The PDK used here is IHP SG13G2 with a modified .lib file: the timing, capacitance and power values were changed, while the .lef, .gds and wire RC files are unchanged. All results below are for the modified .lib, and differ from what the original PDK gives.

[config.mk]
export PLATFORM = ihp-sg13g2
export DESIGN_NAME = branch_predictor
export DESIGN_NICKNAME = d
export VERILOG_FILES = /design/src/rtl/bp_pkg.sv /design/src/rtl/bp_sat_counter.sv /design/src/rtl/branch_predictor.sv
export SDC_FILE = /design/constraint.sdc
export NUM_CORES = 2
export LEC_CHECK = 0
export BUFFER_PORTS_ARGS = -buffer_cell sg13g2_buf_2
export CAP_MARGIN = 10
export CORE_UTILIZATION = 25
export CTS_BUF_LIST = sg13g2_buf_8
export CTS_CLUSTER_DIAMETER = 200
export DETAILED_ROUTE_END_ITERATION = 6
export LIB_FILES = /design/modified/sg13g2_stdcell_typ_1p20V_25C.lib
export MAX_ROUTING_LAYER = Metal4
export PLACE_DENSITY_LB_ADDON = 0.08
export SYNTH_ARGS = -nofsm -noshare
export SYNTH_HDL_FRONTEND = slang
export SYNTH_SLANG_ARGS = --single-unit
[constraint.sdc]
create_clock -name clk -period 4.6 [get_ports clk]
set_input_delay 0 -clock clk [delete_from_list [all_inputs] [get_ports clk]]
set_output_delay 0 -clock clk [all_outputs]
set_load 0.02 [all_outputs]
[src/rtl/bp_pkg.sv]
// Shared sizing helpers and saturating-counter constants for the branch predictor.
package bp_pkg;

  // Index bits select a BTB entry; the two byte-offset bits sit below them.
  function automatic int bp_idx_w(input int entries);
    return $clog2(entries);
  endfunction

  function automatic int bp_tag_w(input int pc_w, input int entries);
    return pc_w - $clog2(entries) - 2;
  endfunction

  function automatic int CNT_MAX(input int cnt_w);
    return (1 << cnt_w) - 1;
  endfunction

  function automatic int CNT_WEAK_TAKEN(input int cnt_w);
    return 1 << (cnt_w - 1);
  endfunction

endpackage

[src/rtl/bp_sat_counter.sv]
// Combinational next value of a CNT_W-bit saturating up/down counter.
module bp_sat_counter
  import bp_pkg::*;
#(
  parameter int CNT_W = 2
) (
  input  logic [CNT_W-1:0] cnt,
  input  logic             taken,
  output logic [CNT_W-1:0] cnt_next
);

  localparam logic [CNT_W-1:0] MAX_VAL = CNT_W'(CNT_MAX(CNT_W));

  always_comb begin
    cnt_next = cnt;
    if (taken) begin
      if (cnt != MAX_VAL) cnt_next = cnt + 1'b1;
    end else begin
      if (cnt != '0) cnt_next = cnt - 1'b1;
    end
  end

endmodule

[src/rtl/branch_predictor.sv]
// Direct-mapped BTB predictor: combinational IF lookup, EX resolve/update.
// Optional statistics counters are built only when BP_STATS_EN is defined.
module branch_predictor
  import bp_pkg::*;
#(
  parameter int ENTRIES = 16,
  parameter int PC_W    = 32,
  parameter int CNT_W   = 2
) (
  input  logic            clk,
  input  logic            rst,
  input  logic [PC_W-1:0] pcif,
  output logic            pred_taken,
  output logic [PC_W-1:0] pred_next_pc,
  input  logic            upd_valid,
  input  logic [PC_W-1:0] upd_pc,
  input  logic            upd_taken,
  input  logic [PC_W-1:0] upd_target,
  input  logic            upd_pred_taken,
  input  logic [PC_W-1:0] upd_pred_pc,
  output logic            mispredict,
  output logic [PC_W-1:0] redirect_pc,
  output logic [31:0]     lookup_num,
  output logic [31:0]     hit_num,
  output logic [31:0]     mispredict_num
);

  localparam int IDX_W = bp_idx_w(ENTRIES);
  localparam int TAG_W = bp_tag_w(PC_W, ENTRIES);
  localparam logic [CNT_W-1:0] WEAK_TAKEN = CNT_W'(CNT_WEAK_TAKEN(CNT_W));

  typedef struct packed {
    logic             valid;
    logic [TAG_W-1:0] tag;
    logic [PC_W-1:0]  target;
    logic [CNT_W-1:0] cnt;
  } btb_entry_t;

  btb_entry_t btb [ENTRIES];

  // The prediction itself is not needed: the predicted PC alone decides a mispredict.
  logic unused_pred_taken;
  assign unused_pred_taken = upd_pred_taken;

  logic [IDX_W-1:0] if_idx;
  logic [TAG_W-1:0] if_tag;
  btb_entry_t       if_ent;
  logic             if_hit;

  assign if_idx = pcif[IDX_W+1:2];
  assign if_tag = pcif[PC_W-1:IDX_W+2];
  assign if_ent = btb[if_idx];
  assign if_hit = if_ent.valid && (if_ent.tag == if_tag);

  assign pred_taken   = !rst && if_hit && if_ent.cnt[CNT_W-1];
  assign pred_next_pc = pred_taken ? if_ent.target : pcif + PC_W'(4);

  logic [IDX_W-1:0] upd_idx;
  logic [TAG_W-1:0] upd_tag;
  btb_entry_t       upd_ent;
  logic             upd_hit;
  logic [CNT_W-1:0] upd_cnt_next;

  assign upd_idx = upd_pc[IDX_W+1:2];
  assign upd_tag = upd_pc[PC_W-1:IDX_W+2];
  assign upd_ent = btb[upd_idx];
  assign upd_hit = upd_ent.valid && (upd_ent.tag == upd_tag);

  assign redirect_pc = upd_taken ? upd_target : upd_pc + PC_W'(4);
  assign mispredict  = !rst && upd_valid && (upd_pred_pc != redirect_pc);

  bp_sat_counter #(.CNT_W(CNT_W)) u_sat (
    .cnt      (upd_ent.cnt),
    .taken    (upd_taken),
    .cnt_next (upd_cnt_next)
  );

  // Writes land at the edge, so a same-cycle lookup sees the old entry.
  always_ff @(posedge clk) begin
    if (rst) begin
      for (int i = 0; i < ENTRIES; i++) btb[i] <= '0;
    end else if (upd_valid) begin
      if (upd_hit) begin
        btb[upd_idx].cnt <= upd_cnt_next;
        if (upd_taken) btb[upd_idx].target <= upd_target;
      end else if (upd_taken) begin
        btb[upd_idx] <= '{valid: 1'b1, tag: upd_tag, target: upd_target, cnt: WEAK_TAKEN};
      end
    end
  end

`ifdef BP_STATS_EN
  logic [31:0] lookup_q, hit_q, mis_q;

  always_ff @(posedge clk) begin
    if (rst) begin
      lookup_q <= '0;
      hit_q    <= '0;
      mis_q    <= '0;
    end else if (upd_valid) begin
      lookup_q <= lookup_q + 32'd1;
      if (upd_hit)    hit_q <= hit_q + 32'd1;
      if (mispredict) mis_q <= mis_q + 32'd1;
    end
  end

  assign lookup_num     = lookup_q;
  assign hit_num        = hit_q;
  assign mispredict_num = mis_q;
`else
  assign lookup_num     = 32'd0;
  assign hit_num        = 32'd0;
  assign mispredict_num = 32'd0;
`endif

endmodule

[ihp-sg13g2_excerpts/config.mk]
# Some lines of ihp-sg13g2/config.mk
# The design's config.mk overrides what is set with ?=.
export DONT_USE_CELLS += \
sg13g2_lgcp_1 \
sg13g2_sighold \
sg13g2_slgcp_1 \
sg13g2_dfrbp_2
export CORE_MARGIN ?= 17.5
export PLACE_DENSITY ?= 0.65
export MIN_ROUTING_LAYER    ?= Metal2
export MAX_ROUTING_LAYER    ?= Metal5
[ihp-sg13g2_excerpts/tech.lef]
# Some lines of ihp-sg13g2/lef/sg13g2_tech.lef
LAYER Metal2
  TYPE ROUTING ;
  DIRECTION VERTICAL ;
  PITCH 0.48 ;
  WIDTH 0.20 ;
END Metal2
LAYER Metal3
  TYPE ROUTING ;
  DIRECTION HORIZONTAL ;
  PITCH 0.42 ;
  WIDTH 0.20 ;
END Metal3
LAYER Metal4
  TYPE ROUTING ;
  DIRECTION VERTICAL ;
  PITCH 0.48 ;
  WIDTH 0.20 ;
END Metal4
LAYER Metal5
  TYPE ROUTING ;
  DIRECTION HORIZONTAL ;
  PITCH 0.42 ;
  WIDTH 0.20 ;
END Metal5
# Some lines of ihp-sg13g2/lef/sg13g2_stdcell.lef
SITE CoreSite
  CLASS CORE ;
  SIZE 0.48 BY 3.78 ;
END CoreSite
[ihp-sg13g2_excerpts/setRC.tcl]
# Some lines of ihp-sg13g2/setRC.tcl
# Resistance in kohm and capacitance in pF, per um of wire. Final timing uses extracted values instead.
set_layer_rc -layer Metal2 -resistance 2.53519E-03 -capacitance 1.69121E-04
set_layer_rc -layer Metal3 -resistance 1.54329E-03 -capacitance 1.82832E-04
set_layer_rc -layer Metal4 -resistance 6.31424E-04 -capacitance 1.66454E-04
set_layer_rc -layer Metal5 -resistance 6.84051E-04 -capacitance 8.57431E-05
set_wire_rc -signal -resistance 2.07259E-03 -capacitance 1.73072E-04
set_wire_rc -clock -resistance 2.48603E-03 -capacitance 1.44812E-04
[ihp-sg13g2_excerpts/modified/cells.lib]
/* Modified .lib (not the original IHP SG13G2 values) */
/* Excerpt of the modified library that the flow read. Cells: for some kinds of gate, the type with
   the most total area after synthesis. It also covers part of the worst setup path after synthesis.
   Some of that path's arcs have their delay table, with only the index points near the path's slews
   and loads. Where several tables fit an arc's edges, the slowest sets its delay; tables that set
   no delay on this path are left out. Further tables are examples, with their first few index
   points only. Everything else is left out. */
/* /design/modified/sg13g2_stdcell_typ_1p20V_25C.lib (modified) */
library (sg13g2_stdcell_typ_1p20V_25C) {
  delay_model : table_lookup;
  capacitive_load_unit (1,pf);
  leakage_power_unit : "1pW";
  time_unit : "1ns";
  voltage_unit : "1V";
  nom_voltage : 1.2;
  power_lut_template (POWER_7x7ds1) {
    variable_1 : input_transition_time;
    variable_2 : total_output_net_capacitance;
  }
  lu_table_template (TIMING_DELAY_7x7ds1) {
    variable_1 : input_net_transition;
    variable_2 : total_output_net_capacitance;
  }
  power_lut_template (passive_POWER_7x1ds1) {
    variable_1 : input_transition_time;
  }
  cell (sg13g2_a21oi_1) {
    area : 9.072;
    cell_leakage_power : 112.187;
    pin (Y) {
      direction : "output";
      function : "!((A1*A2)+B1)";
      timing () {
        related_pin : "A1";
        timing_sense : negative_unate;
        timing_type : combinational;
        cell_fall (TIMING_DELAY_7x7ds1) {
          index_1 ("0.0966, 0.174, 0.3294");
          index_2 ("0.001, 0.0234, 0.039");
          values ( \
            "0.0446112, 0.114587, 0.156579", \
            "0.0564631, 0.138603, 0.182932", \
            "0.0728813, 0.176639, 0.228272" \
          );
        }
      }
    }
    pin (A1) {
      direction : "input";
      capacitance : 0.00244128;
      rise_capacitance : 0.0024186;
      fall_capacitance : 0.00246396;
    }
    pin (A2) {
      direction : "input";
      capacitance : 0.00247009;
      rise_capacitance : 0.00250761;
      fall_capacitance : 0.00243256;
    }
    pin (B1) {
      direction : "input";
      capacitance : 0.00233141;
      rise_capacitance : 0.00238853;
      fall_capacitance : 0.00227431;
    }
  }
  cell (sg13g2_and4_1) {
    area : 14.5152;
    cell_leakage_power : 121.527;
    pin (X) {
      direction : "output";
      function : "(A*B*C*D)";
      timing () {
        related_pin : "A";
        timing_sense : positive_unate;
        timing_type : combinational;
        cell_rise (TIMING_DELAY_7x7ds1) {
          index_1 ("0.0186, 0.0966, 0.174");
          index_2 ("0.001, 0.0234");
          values ( \
            "0.0887507, 0.153387", \
            "0.112211, 0.177382", \
            "0.131372, 0.197258" \
          );
        }
      }
    }
    pin (A) {
      direction : "input";
      capacitance : 0.00220389;
      rise_capacitance : 0.00219145;
      fall_capacitance : 0.00221632;
    }
    pin (B) {
      direction : "input";
      capacitance : 0.00232108;
      rise_capacitance : 0.00235314;
      fall_capacitance : 0.00228902;
    }
    pin (C) {
      direction : "input";
      capacitance : 0.00231681;
      rise_capacitance : 0.00235752;
      fall_capacitance : 0.00227609;
    }
    pin (D) {
      direction : "input";
      capacitance : 0.00232421;
      rise_capacitance : 0.0023737;
      fall_capacitance : 0.00227471;
    }
  }
  cell (sg13g2_buf_1) {
    area : 7.2576;
    cell_leakage_power : 95.9758;
    pin (X) {
      direction : "output";
      function : "A";
    }
    pin (A) {
      direction : "input";
      capacitance : 0.00190125;
      rise_capacitance : 0.00192589;
      fall_capacitance : 0.0018766;
    }
  }
  cell (sg13g2_buf_16) {
    area : 45.36;
    pin (X) {
      direction : "output";
      function : "A";
      timing () {
        related_pin : "A";
        timing_sense : positive_unate;
        timing_type : combinational;
        cell_rise (TIMING_DELAY_7x7ds1) {
          index_1 ("0.0186, 0.0966");
          index_2 ("0.001, 0.3744, 0.624");
          values ( \
            "0.0509323, 0.118247, 0.158343", \
            "0.0851851, 0.153586, 0.193597" \
          );
        }
      }
    }
    pin (A) {
      direction : "input";
      capacitance : 0.0143219;
      rise_capacitance : 0.0145621;
      fall_capacitance : 0.0140818;
    }
  }
  cell (sg13g2_dfrbpq_1) {
    area : 48.9888;
    cell_leakage_power : 428.833;
    pin (Q) {
      direction : "output";
      function : "IQ";
      timing () {
        related_pin : "CLK";
        timing_sense : non_unate;
        timing_type : rising_edge;
        cell_rise (TIMING_DELAY_7x7ds1) {
          index_1 ("0.0186, 0.0966");
          index_2 ("0.001, 0.0234, 0.039");
          values ( \
            "0.112545, 0.15952, 0.190708", \
            "0.139596, 0.186985, 0.218256" \
          );
        }
      }
    }
    pin (CLK) {
      direction : "input";
      capacitance : 0.00290816;
      rise_capacitance : 0.00311782;
      fall_capacitance : 0.00266357;
      internal_power () {
        rise_power (passive_POWER_7x1ds1) {
          index_1 ("0.0186, 0.0966, 0.174");
          values ( \
            "0.0107154, 0.0103407, 0.0103663" \
          );
        }
      }
    }
    pin (D) {
      direction : "input";
      capacitance : 0.0014906;
      rise_capacitance : 0.00148001;
      fall_capacitance : 0.00150121;
    }
    pin (RESET_B) {
      direction : "input";
      capacitance : 0.00534099;
      rise_capacitance : 0.00535142;
      fall_capacitance : 0.0053323;
    }
    ff (IQ,IQN) {
      clear : "RESET_B'";
      clocked_on : "CLK";
      next_state : "D";
    }
  }
  cell (sg13g2_inv_1) {
    area : 5.4432;
    cell_leakage_power : 70.5636;
    pin (Y) {
      direction : "output";
      function : "!(A)";
      timing () {
        related_pin : "A";
        timing_sense : negative_unate;
        timing_type : combinational;
        cell_rise (TIMING_DELAY_7x7ds1) {
          index_1 ("0.0186, 0.0966, 0.174");
          index_2 ("0.001, 0.0234");
          values ( \
            "0.0154235, 0.0636727", \
            "0.0298751, 0.0955342", \
            "0.0370945, 0.120773" \
          );
        }
      }
    }
    pin (A) {
      direction : "input";
      capacitance : 0.00235131;
      rise_capacitance : 0.00239374;
      fall_capacitance : 0.00230888;
    }
  }
  cell (sg13g2_mux2_1) {
    area : 18.144;
    pin (X) {
      direction : "output";
      function : "(!S*A0)+(S*A1)";
      timing () {
        related_pin : "S";
        timing_sense : negative_unate;
        timing_type : combinational;
        when : "(A0 * !A1)";
        cell_fall (TIMING_DELAY_7x7ds1) {
          index_1 ("0.174, 0.3294, 0.6408");
          index_2 ("0.001, 0.0234");
          values ( \
            "0.220323, 0.295434", \
            "0.255111, 0.33033", \
            "0.305995, 0.381241" \
          );
        }
      }
    }
    pin (A0) {
      direction : "input";
      capacitance : 0.00316983;
      rise_capacitance : 0.00321823;
      fall_capacitance : 0.00312141;
    }
    pin (A1) {
      direction : "input";
      capacitance : 0.00328846;
      rise_capacitance : 0.00333667;
      fall_capacitance : 0.00324024;
    }
    pin (S) {
      direction : "input";
      capacitance : 0.00575735;
      rise_capacitance : 0.00581011;
      fall_capacitance : 0.00570459;
    }
  }
  cell (sg13g2_mux4_1) {
    area : 38.1024;
    cell_leakage_power : 585.869;
    pin (X) {
      direction : "output";
      function : "(A0*(!S0*!S1))+(A1*(S0*!S1))+(A2*(!S0*S1))+(A3*(S0*S1))";
      internal_power () {
        related_pin : "S1";
        rise_power (POWER_7x7ds1) {
          index_1 ("0.0186, 0.0966");
          index_2 ("0.001, 0.0234, 0.039");
          values ( \
            "0.00669282, 0.0069621, 0.00700323", \
            "0.00695688, 0.00728304, 0.00730446" \
          );
        }
      }
    }
    pin (A0) {
      direction : "input";
      capacitance : 0.00317194;
      rise_capacitance : 0.0032215;
      fall_capacitance : 0.00312237;
    }
    pin (A1) {
      direction : "input";
      capacitance : 0.0031461;
      rise_capacitance : 0.00319263;
      fall_capacitance : 0.00309959;
    }
    pin (A2) {
      direction : "input";
      capacitance : 0.0031704;
      rise_capacitance : 0.00321799;
      fall_capacitance : 0.0031228;
    }
    pin (A3) {
      direction : "input";
      capacitance : 0.0032408;
      rise_capacitance : 0.00328706;
      fall_capacitance : 0.00319453;
    }
    pin (S0) {
      direction : "input";
      capacitance : 0.00940361;
      rise_capacitance : 0.011207;
      fall_capacitance : 0.00760027;
    }
    pin (S1) {
      direction : "input";
      capacitance : 0.00572058;
      rise_capacitance : 0.00578356;
      fall_capacitance : 0.00565759;
    }
  }
  cell (sg13g2_nand2b_1) {
    area : 9.072;
    cell_leakage_power : 87.4602;
    pin (Y) {
      direction : "output";
      function : "!(!A_N*B)";
      internal_power () {
        related_pin : "B";
        rise_power (POWER_7x7ds1) {
          index_1 ("0.0186, 0.0966, 0.174");
          index_2 ("0.001, 0.0234");
          values ( \
            "0.00228153, 0.00245252", \
            "0.00211997, 0.00230522", \
            "0.00226558, 0.00223784" \
          );
        }
      }
    }
    pin (A_N) {
      direction : "input";
      capacitance : 0.00188343;
      rise_capacitance : 0.00190856;
      fall_capacitance : 0.0018583;
    }
    pin (B) {
      direction : "input";
      capacitance : 0.00254131;
      rise_capacitance : 0.00264072;
      fall_capacitance : 0.00244191;
    }
  }
  cell (sg13g2_nand4_1) {
    area : 10.8864;
    pin (Y) {
      direction : "output";
      function : "!(A*B*C*D)";
      timing () {
        related_pin : "C";
        timing_sense : negative_unate;
        timing_type : combinational;
        cell_fall (TIMING_DELAY_7x7ds1) {
          index_1 ("0.0186, 0.0966, 0.174");
          index_2 ("0.001, 0.0234");
          values ( \
            "0.0490976, 0.159411", \
            "0.0650008, 0.178003", \
            "0.0761131, 0.194165" \
          );
        }
      }
    }
    pin (A) {
      direction : "input";
      capacitance : 0.00241167;
      rise_capacitance : 0.00243807;
      fall_capacitance : 0.00238525;
    }
    pin (B) {
      direction : "input";
      capacitance : 0.00252869;
      rise_capacitance : 0.00260986;
      fall_capacitance : 0.0024475;
    }
    pin (C) {
      direction : "input";
      capacitance : 0.00254442;
      rise_capacitance : 0.00263627;
      fall_capacitance : 0.00245256;
    }
    pin (D) {
      direction : "input";
      capacitance : 0.00251945;
      rise_capacitance : 0.00262187;
      fall_capacitance : 0.00241703;
    }
  }
  cell (sg13g2_nor2b_1) {
    area : 9.072;
    cell_leakage_power : 132.863;
    pin (Y) {
      direction : "output";
      function : "!(A+!B_N)";
    }
    pin (A) {
      direction : "input";
      capacitance : 0.00263113;
      rise_capacitance : 0.00269764;
      fall_capacitance : 0.00256462;
    }
    pin (B_N) {
      direction : "input";
      capacitance : 0.00203934;
      rise_capacitance : 0.00206652;
      fall_capacitance : 0.00201217;
    }
  }
  cell (sg13g2_nor4_1) {
    area : 10.8864;
    pin (Y) {
      direction : "output";
      function : "!(A+B+C+D)";
      timing () {
        related_pin : "B";
        timing_sense : negative_unate;
        timing_type : combinational;
        cell_rise (TIMING_DELAY_7x7ds1) {
          index_1 ("0.0186, 0.0966, 0.174");
          index_2 ("0.001, 0.0234, 0.039");
          values ( \
            "0.127619, 0.434488, 0.645217", \
            "0.15644, 0.464723, 0.67614", \
            "0.175714, 0.488878, 0.700738" \
          );
        }
      }
    }
    pin (A) {
      direction : "input";
      capacitance : 0.00268807;
      rise_capacitance : 0.00265716;
      fall_capacitance : 0.00271898;
    }
    pin (B) {
      direction : "input";
      capacitance : 0.0027027;
      rise_capacitance : 0.00269448;
      fall_capacitance : 0.00271091;
    }
    pin (C) {
      direction : "input";
      capacitance : 0.0026751;
      rise_capacitance : 0.00268755;
      fall_capacitance : 0.00266263;
    }
    pin (D) {
      direction : "input";
      capacitance : 0.00254933;
      rise_capacitance : 0.00263201;
      fall_capacitance : 0.00246666;
    }
  }
  cell (sg13g2_o21ai_1) {
    area : 9.072;
    cell_leakage_power : 106.378;
    pin (Y) {
      direction : "output";
      function : "!((A1+A2)*B1)";
      timing () {
        related_pin : "A1";
        timing_sense : negative_unate;
        timing_type : combinational;
        cell_rise (TIMING_DELAY_7x7ds1) {
          index_1 ("0.0186, 0.0966, 0.174");
          index_2 ("0.001, 0.0234");
          values ( \
            "0.0568153, 0.190083", \
            "0.0810461, 0.217627", \
            "0.0968014, 0.2412" \
          );
        }
      }
    }
    pin (A1) {
      direction : "input";
      capacitance : 0.00266352;
      rise_capacitance : 0.0027367;
      fall_capacitance : 0.00259035;
    }
    pin (A2) {
      direction : "input";
      capacitance : 0.00263907;
      rise_capacitance : 0.00278676;
      fall_capacitance : 0.00249139;
    }
    pin (B1) {
      direction : "input";
      capacitance : 0.00253561;
      rise_capacitance : 0.0026067;
      fall_capacitance : 0.00246452;
    }
  }
  cell (sg13g2_or2_1) {
    area : 9.072;
    cell_leakage_power : 88.4691;
    pin (X) {
      direction : "output";
      function : "(A+B)";
    }
    pin (A) {
      direction : "input";
      capacitance : 0.00185156;
      rise_capacitance : 0.00184448;
      fall_capacitance : 0.00185864;
    }
    pin (B) {
      direction : "input";
      capacitance : 0.00172284;
      rise_capacitance : 0.00176172;
      fall_capacitance : 0.00168395;
    }
  }
  cell (sg13g2_or3_1) {
    area : 12.7008;
    pin (X) {
      direction : "output";
      function : "(A+B+C)";
      timing () {
        related_pin : "A";
        timing_sense : positive_unate;
        timing_type : combinational;
        cell_fall (TIMING_DELAY_7x7ds1) {
          index_1 ("0.0186, 0.0966, 0.174");
          index_2 ("0.001, 0.0234, 0.039");
          values ( \
            "0.130306, 0.203751, 0.240866", \
            "0.156774, 0.230371, 0.267836", \
            "0.17525, 0.250007, 0.28751" \
          );
        }
      }
    }
    pin (A) {
      direction : "input";
      capacitance : 0.00194567;
      rise_capacitance : 0.00195361;
      fall_capacitance : 0.00193775;
    }
    pin (B) {
      direction : "input";
      capacitance : 0.00189572;
      rise_capacitance : 0.00192328;
      fall_capacitance : 0.00186816;
    }
    pin (C) {
      direction : "input";
      capacitance : 0.00180231;
      rise_capacitance : 0.00187454;
      fall_capacitance : 0.00173009;
    }
  }
  cell (sg13g2_tiehi) {
    area : 7.2576;
    cell_leakage_power : 80.7119;
    pin (L_HI) {
      direction : "output";
      function : "1";
    }
  }
  cell (sg13g2_xnor2_1) {
    area : 14.5152;
    cell_leakage_power : 243.459;
    pin (Y) {
      direction : "output";
      function : "!(A^B)";
      timing () {
        related_pin : "A";
        timing_sense : non_unate;
        timing_type : combinational;
        cell_rise (TIMING_DELAY_7x7ds1) {
          index_1 ("0.0186, 0.0966");
          index_2 ("0.001, 0.0234");
          values ( \
            "0.0636434, 0.218106", \
            "0.0958672, 0.255742" \
          );
        }
      }
    }
    pin (A) {
      direction : "input";
      capacitance : 0.00449743;
      rise_capacitance : 0.00452398;
      fall_capacitance : 0.00447088;
    }
    pin (B) {
      direction : "input";
      capacitance : 0.00407065;
      rise_capacitance : 0.00408769;
      fall_capacitance : 0.00405361;
    }
  }
}
Results with the modified .lib:
Cells and area after synthesis, for the excerpt's cell types:

Instances and area
* dfrbpq_1: number 976, area of all instances 47813.1 um^2
* mux4_1: number 403, area of all instances 15355.3 um^2
* mux2_1: number 525, area of all instances 9525.6 um^2
* nand2b_1: number 573, area of all instances 5198.3 um^2
* o21ai_1: number 550, area of all instances 4989.6 um^2
* nor2b_1: number 461, area of all instances 4182.2 um^2
* buf_1: number 571, area of all instances 4144.1 um^2
* buf_16: number 43, area of all instances 1950.5 um^2
* xnor2_1: number 97, area of all instances 1408.0 um^2
* a21oi_1: number 79, area of all instances 716.7 um^2
* nor4_1: number 29, area of all instances 315.7 um^2
* nand4_1: number 26, area of all instances 283.0 um^2
* and4_1: number 16, area of all instances 232.2 um^2
* inv_1: number 29, area of all instances 157.9 um^2
* or2_1: number 6, area of all instances 54.4 um^2
* or3_1: number 2, area of all instances 25.4 um^2
* tiehi: number 1, area of all instances 7.3 um^2
* types not in the excerpt (20): number 1011, area of all instances 9452.4 um^2
* all cells: number 5398, area of all instances 105811.6 um^2

Slew, load and delay along the worst setup path after synthesis:

Ideal clock, no wire load.

* path type: input to output
* input arrival: 0.0000 ns

Arc by arc
* buf_8: pins A to X, edge in and out rise to rise, input transition 0.0000 ns, output load 0.0515 pF, arc delay 0.0606 ns, output arrival 0.0606 ns
* buf_16: pins A to X, edge in and out rise to rise, input transition 0.0346 ns, output load 0.0891 pF, arc delay 0.0739 ns, output arrival 0.1345 ns
* buf_16: pins A to X, edge in and out rise to rise, input transition 0.0332 ns, output load 0.0912 pF, arc delay 0.0737 ns, output arrival 0.2081 ns
* buf_16: pins A to X, edge in and out rise to rise, input transition 0.0336 ns, output load 0.0595 pF, arc delay 0.0681 ns, output arrival 0.2763 ns
* and4_1: pins A to X, edge in and out rise to rise, input transition 0.0267 ns, output load 0.0073 pF, arc delay 0.1094 ns, output arrival 0.3857 ns
* buf_8: pins A to X, edge in and out rise to rise, input transition 0.0431 ns, output load 0.0144 pF, arc delay 0.0664 ns, output arrival 0.4521 ns
* nand4_1: pins C to Y, edge in and out rise to fall, input transition 0.0200 ns, output load 0.0030 pF, arc delay 0.0591 ns, output arrival 0.5112 ns
* buf_4: pins A to X, edge in and out fall to fall, input transition 0.0486 ns, output load 0.0247 pF, arc delay 0.0849 ns, output arrival 0.5962 ns
* nor4_1: pins B to Y, edge in and out fall to rise, input transition 0.0314 ns, output load 0.0099 pF, arc delay 0.2543 ns, output arrival 0.8505 ns
* mux2_1: pins S to X, edge in and out rise to fall, input transition 0.2600 ns, output load 0.0019 pF, arc delay 0.2427 ns, output arrival 1.0932 ns
* or3_1: pins A to X, edge in and out fall to fall, input transition 0.0377 ns, output load 0.0027 pF, arc delay 0.1422 ns, output arrival 1.2354 ns
* nor4_1: pins C to Y, edge in and out fall to rise, input transition 0.0326 ns, output load 0.0025 pF, arc delay 0.1379 ns, output arrival 1.3734 ns
* a21oi_1: pins A2 to Y, edge in and out rise to fall, input transition 0.1225 ns, output load 0.0052 pF, arc delay 0.0645 ns, output arrival 1.4378 ns
* nor4_2: pins A to Y, edge in and out fall to rise, input transition 0.0400 ns, output load 0.0024 pF, arc delay 0.1457 ns, output arrival 1.5836 ns
* a21oi_1: pins A1 to Y, edge in and out rise to fall, input transition 0.0998 ns, output load 0.0200 pF, arc delay 0.1049 ns, output arrival 1.6885 ns

* data arrival time: 1.6885 ns
* data required time: 4.6000 ns
* setup slack: 2.9115 ns

Results with the modified .lib:
==> metrics <==
Synth Register Bits 976; Metal4 Routed Length 8295 um; io pins 295; worst hold path startpoint upd_target[11]; # Taps 0; via-per-instance ratio 6.107; Core ar. 0.4201 mm^2; RSZ-0062 raised after global routing false; Worst Tran Pin Value 848.7 ps; Die ar. 0.4700 mm^2; R2R depth 12; Die W 685.6 um; CTS max path bufs 4; multi-input logic area 0.04973 mm^2; Mapped Cells 5398; R2R setup slack 1920 ps; Pre-Repair DR Iteration Count 4; Static Leak 26250 nW; post-synthesis sequential area ratio 45.19%; H-Tree Depth 5; worst min path class primary input to flip-flop; Total GRT Usage 11.63%; Startpoint Class primary input; post-route clock period utilization 80.30%; clock slew at reported path FFs 30 ps; synthesized area 0.1058 mm^2; CTS Buf Count 171; Slew HR 66.15%; layout overhead on the synthesized area 11.64%; port bufs 197; Worst Setup SP upd_pc[2]; Final min period 3694 ps; Arrival @ worst endpoint 3690 ps; main flop type after synthesis dfrbpq_1; status finished, violations left; Synth top area share 45.19%; PD cells 154.1 mW/mm^2; via count 42280; initial DRC count 2113; final wirelength 316400 um; Post-Route Setup TNS 0 ps; maxcap violations 0; total gr overflow 0; Worst Hold Path EP btb[3][13]$_DFFE_PP_; Hold Path Depth 4; final total power 0.01820 W; TritonCTS clock tree done; worst-case vdd ir drop 13.20 mV; leading area contributor after synthesis dfrbpq_1; largest register by flop count btb; Crit path required time 4600 ps; pins over their fanout limit 1; Slew Viols, Final 0; Detail Route Antenna Nets 0; Crit Path Class primary input to primary output; Reg2Reg Launch Point btb[3][41]$_DFFE_PP_; vias in the first global route 44910; Initial Util 25.19%; Filler Cells Inserted 28130; Worst-Skew Late Latency 440 ps; DRT Metal2 WL 166500 um; DRC 0; die height 685.6 um; biggest regs btb: 976 flops; number of flip-flops in the largest register 976; pin count of the biggest net entering global routing 17; initial antenna violation count 15; first-pass GRT wire length 429800 um; global placer's final weighted congestion 0.5908; Site Rows 171; Root Buffer Master buf_8; Worst Setup End Kind primary output; Post-synth top cells 976 x dfrbpq_1, 586 x nand2_1, 573 x nand2b_1; Metal3 wire len 141600 um; routed len/inst 45.70 um; Setup violations, final 0; failing checks max-fanout violations; Syn Area/Cell 19.60 um^2; count leader, synth dfrbpq_1; ratio of cells with drive above 1 in the final layout 6.038%; Final nets 7052; Worst Clk Skew 21.08 ps; FF+latch area 0.04781 mm^2; DP Wirelength 246600 um; highest clock rate 270.7 MHz; Yosys warnings 1; Synth area leaders dfrbpq_1 45%, mux4_1 15%, mux2_1 9.0%; Critical R2R Capture btb[10][53]$_DFFE_PP_; Synth cell types 37; Final Hold Vio Count 0; total clock sinks 976; crit-path max FO 8
[critical path, cell delays in order]
cell and delay (ps):
buf_2 150, buf_2 210, buf_1 230, buf_1 340, nand2b_1 180, a21oi_1 190
a21o_1 100, xnor2_1 100, nand4_1 490, nor4_1 850, nand4_1 400, nor4_2 200
a21oi_1 100, buf_2 110
[cell families after synthesis]
| group | share of synthesized area, % |
|---|---|
| mux | 23.51 |
| other cells | 0.01372 |
| xor+xnor | 2.044 |
| buf+inv | 7.799 |
| simple gates | 15.68 |
| flops | 45.19 |
| compound gates | 5.764 |
[cells in the final DEF (no fill, tap or decap), types with 47 or more instances in the layout]
master and n:
a21oi_1 79, buf_1 728, buf_2 215, buf_8 177, dfrbpq_1 976, dlygate4sd3_1 75
mux2_1 525, mux4_1 403, nand2_1 586, nand2b_1 573, nand3_1 47, nor2_1 90
nor2b_1 461, o21ai_1 550, tiehi 976, tielo 96, xnor2_1 97, xor2_1 52
[worst max-delay path by stage]
stage | endpoint | slack [ps] | depth (start not counted)
6_report | mispredict | 910 | 14
5_1_grt | mispredict | 500 | 12
4_1_cts | mispredict | 620 | 12
3_5_place_dp | mispredict | 630 | 12
3_3_place_gp | mispredict | 630 | 12
2_1_floorplan | mispredict | 2910 | 15
[where the power goes]
part	internal [W]	switching (W)
Sequential	0.0112	0.0000246
Combinational	0.000689	0.000839
Clock	0.00288	0.00253
Total	0.0148	0.00340
[through the flow]
stage / hold slack (ps) / setup slack, ps / instance area, um^2 / util (%) / std cells
5_1_grt: 6.662 / 498.8 / 118100 / 28.12 / 6924
4_1_cts: 5.065 / 623.7 / 118000 / 28.10 / 6918
2_1_floorplan: 55.41 / 2912 / 113600 / - / 6468
3_5_place_dp: 154.4 / 626.5 / 112700 / 26.83 / 6671
3_3_place_gp: 155.6 / 631.1 / 112700 / 26.83 / 6671
6_report: 126.9 / 906.4 / 118100 / 28.12 / 6924
[metal layers]
metal / part of all wire, % / track usage (%) / vias up
Metal4: 2.6 / 0.4118 / 0
Metal3: 45 / 13.87 / 591
Metal1: - / - / 21640
Metal5: 0 / - / -
Metal2: 53 / 20.10 / 20050
[what timing repair did]
item / in CTS / in global routing
hold buffers: 70 / 5
endpoints found under the hold margin: 668 / 7
setup buffers: 0 / 0
resized for setup: 0 / 0
[area by class of cell]
cell class | instances | area share (%)
Sequential cell | 976 | 40.47
Timing Repair Buffer | 1018 | 7.161
Inverter | 30 | 0.1398
Antenna cell | 1 | 0.004608
Clock buffer | 177 | 3.534
Tie cell | 1072 | 6.586
Multi-Input combinational cell | 3650 | 42.10
Power figures use the tool's default switching activity.
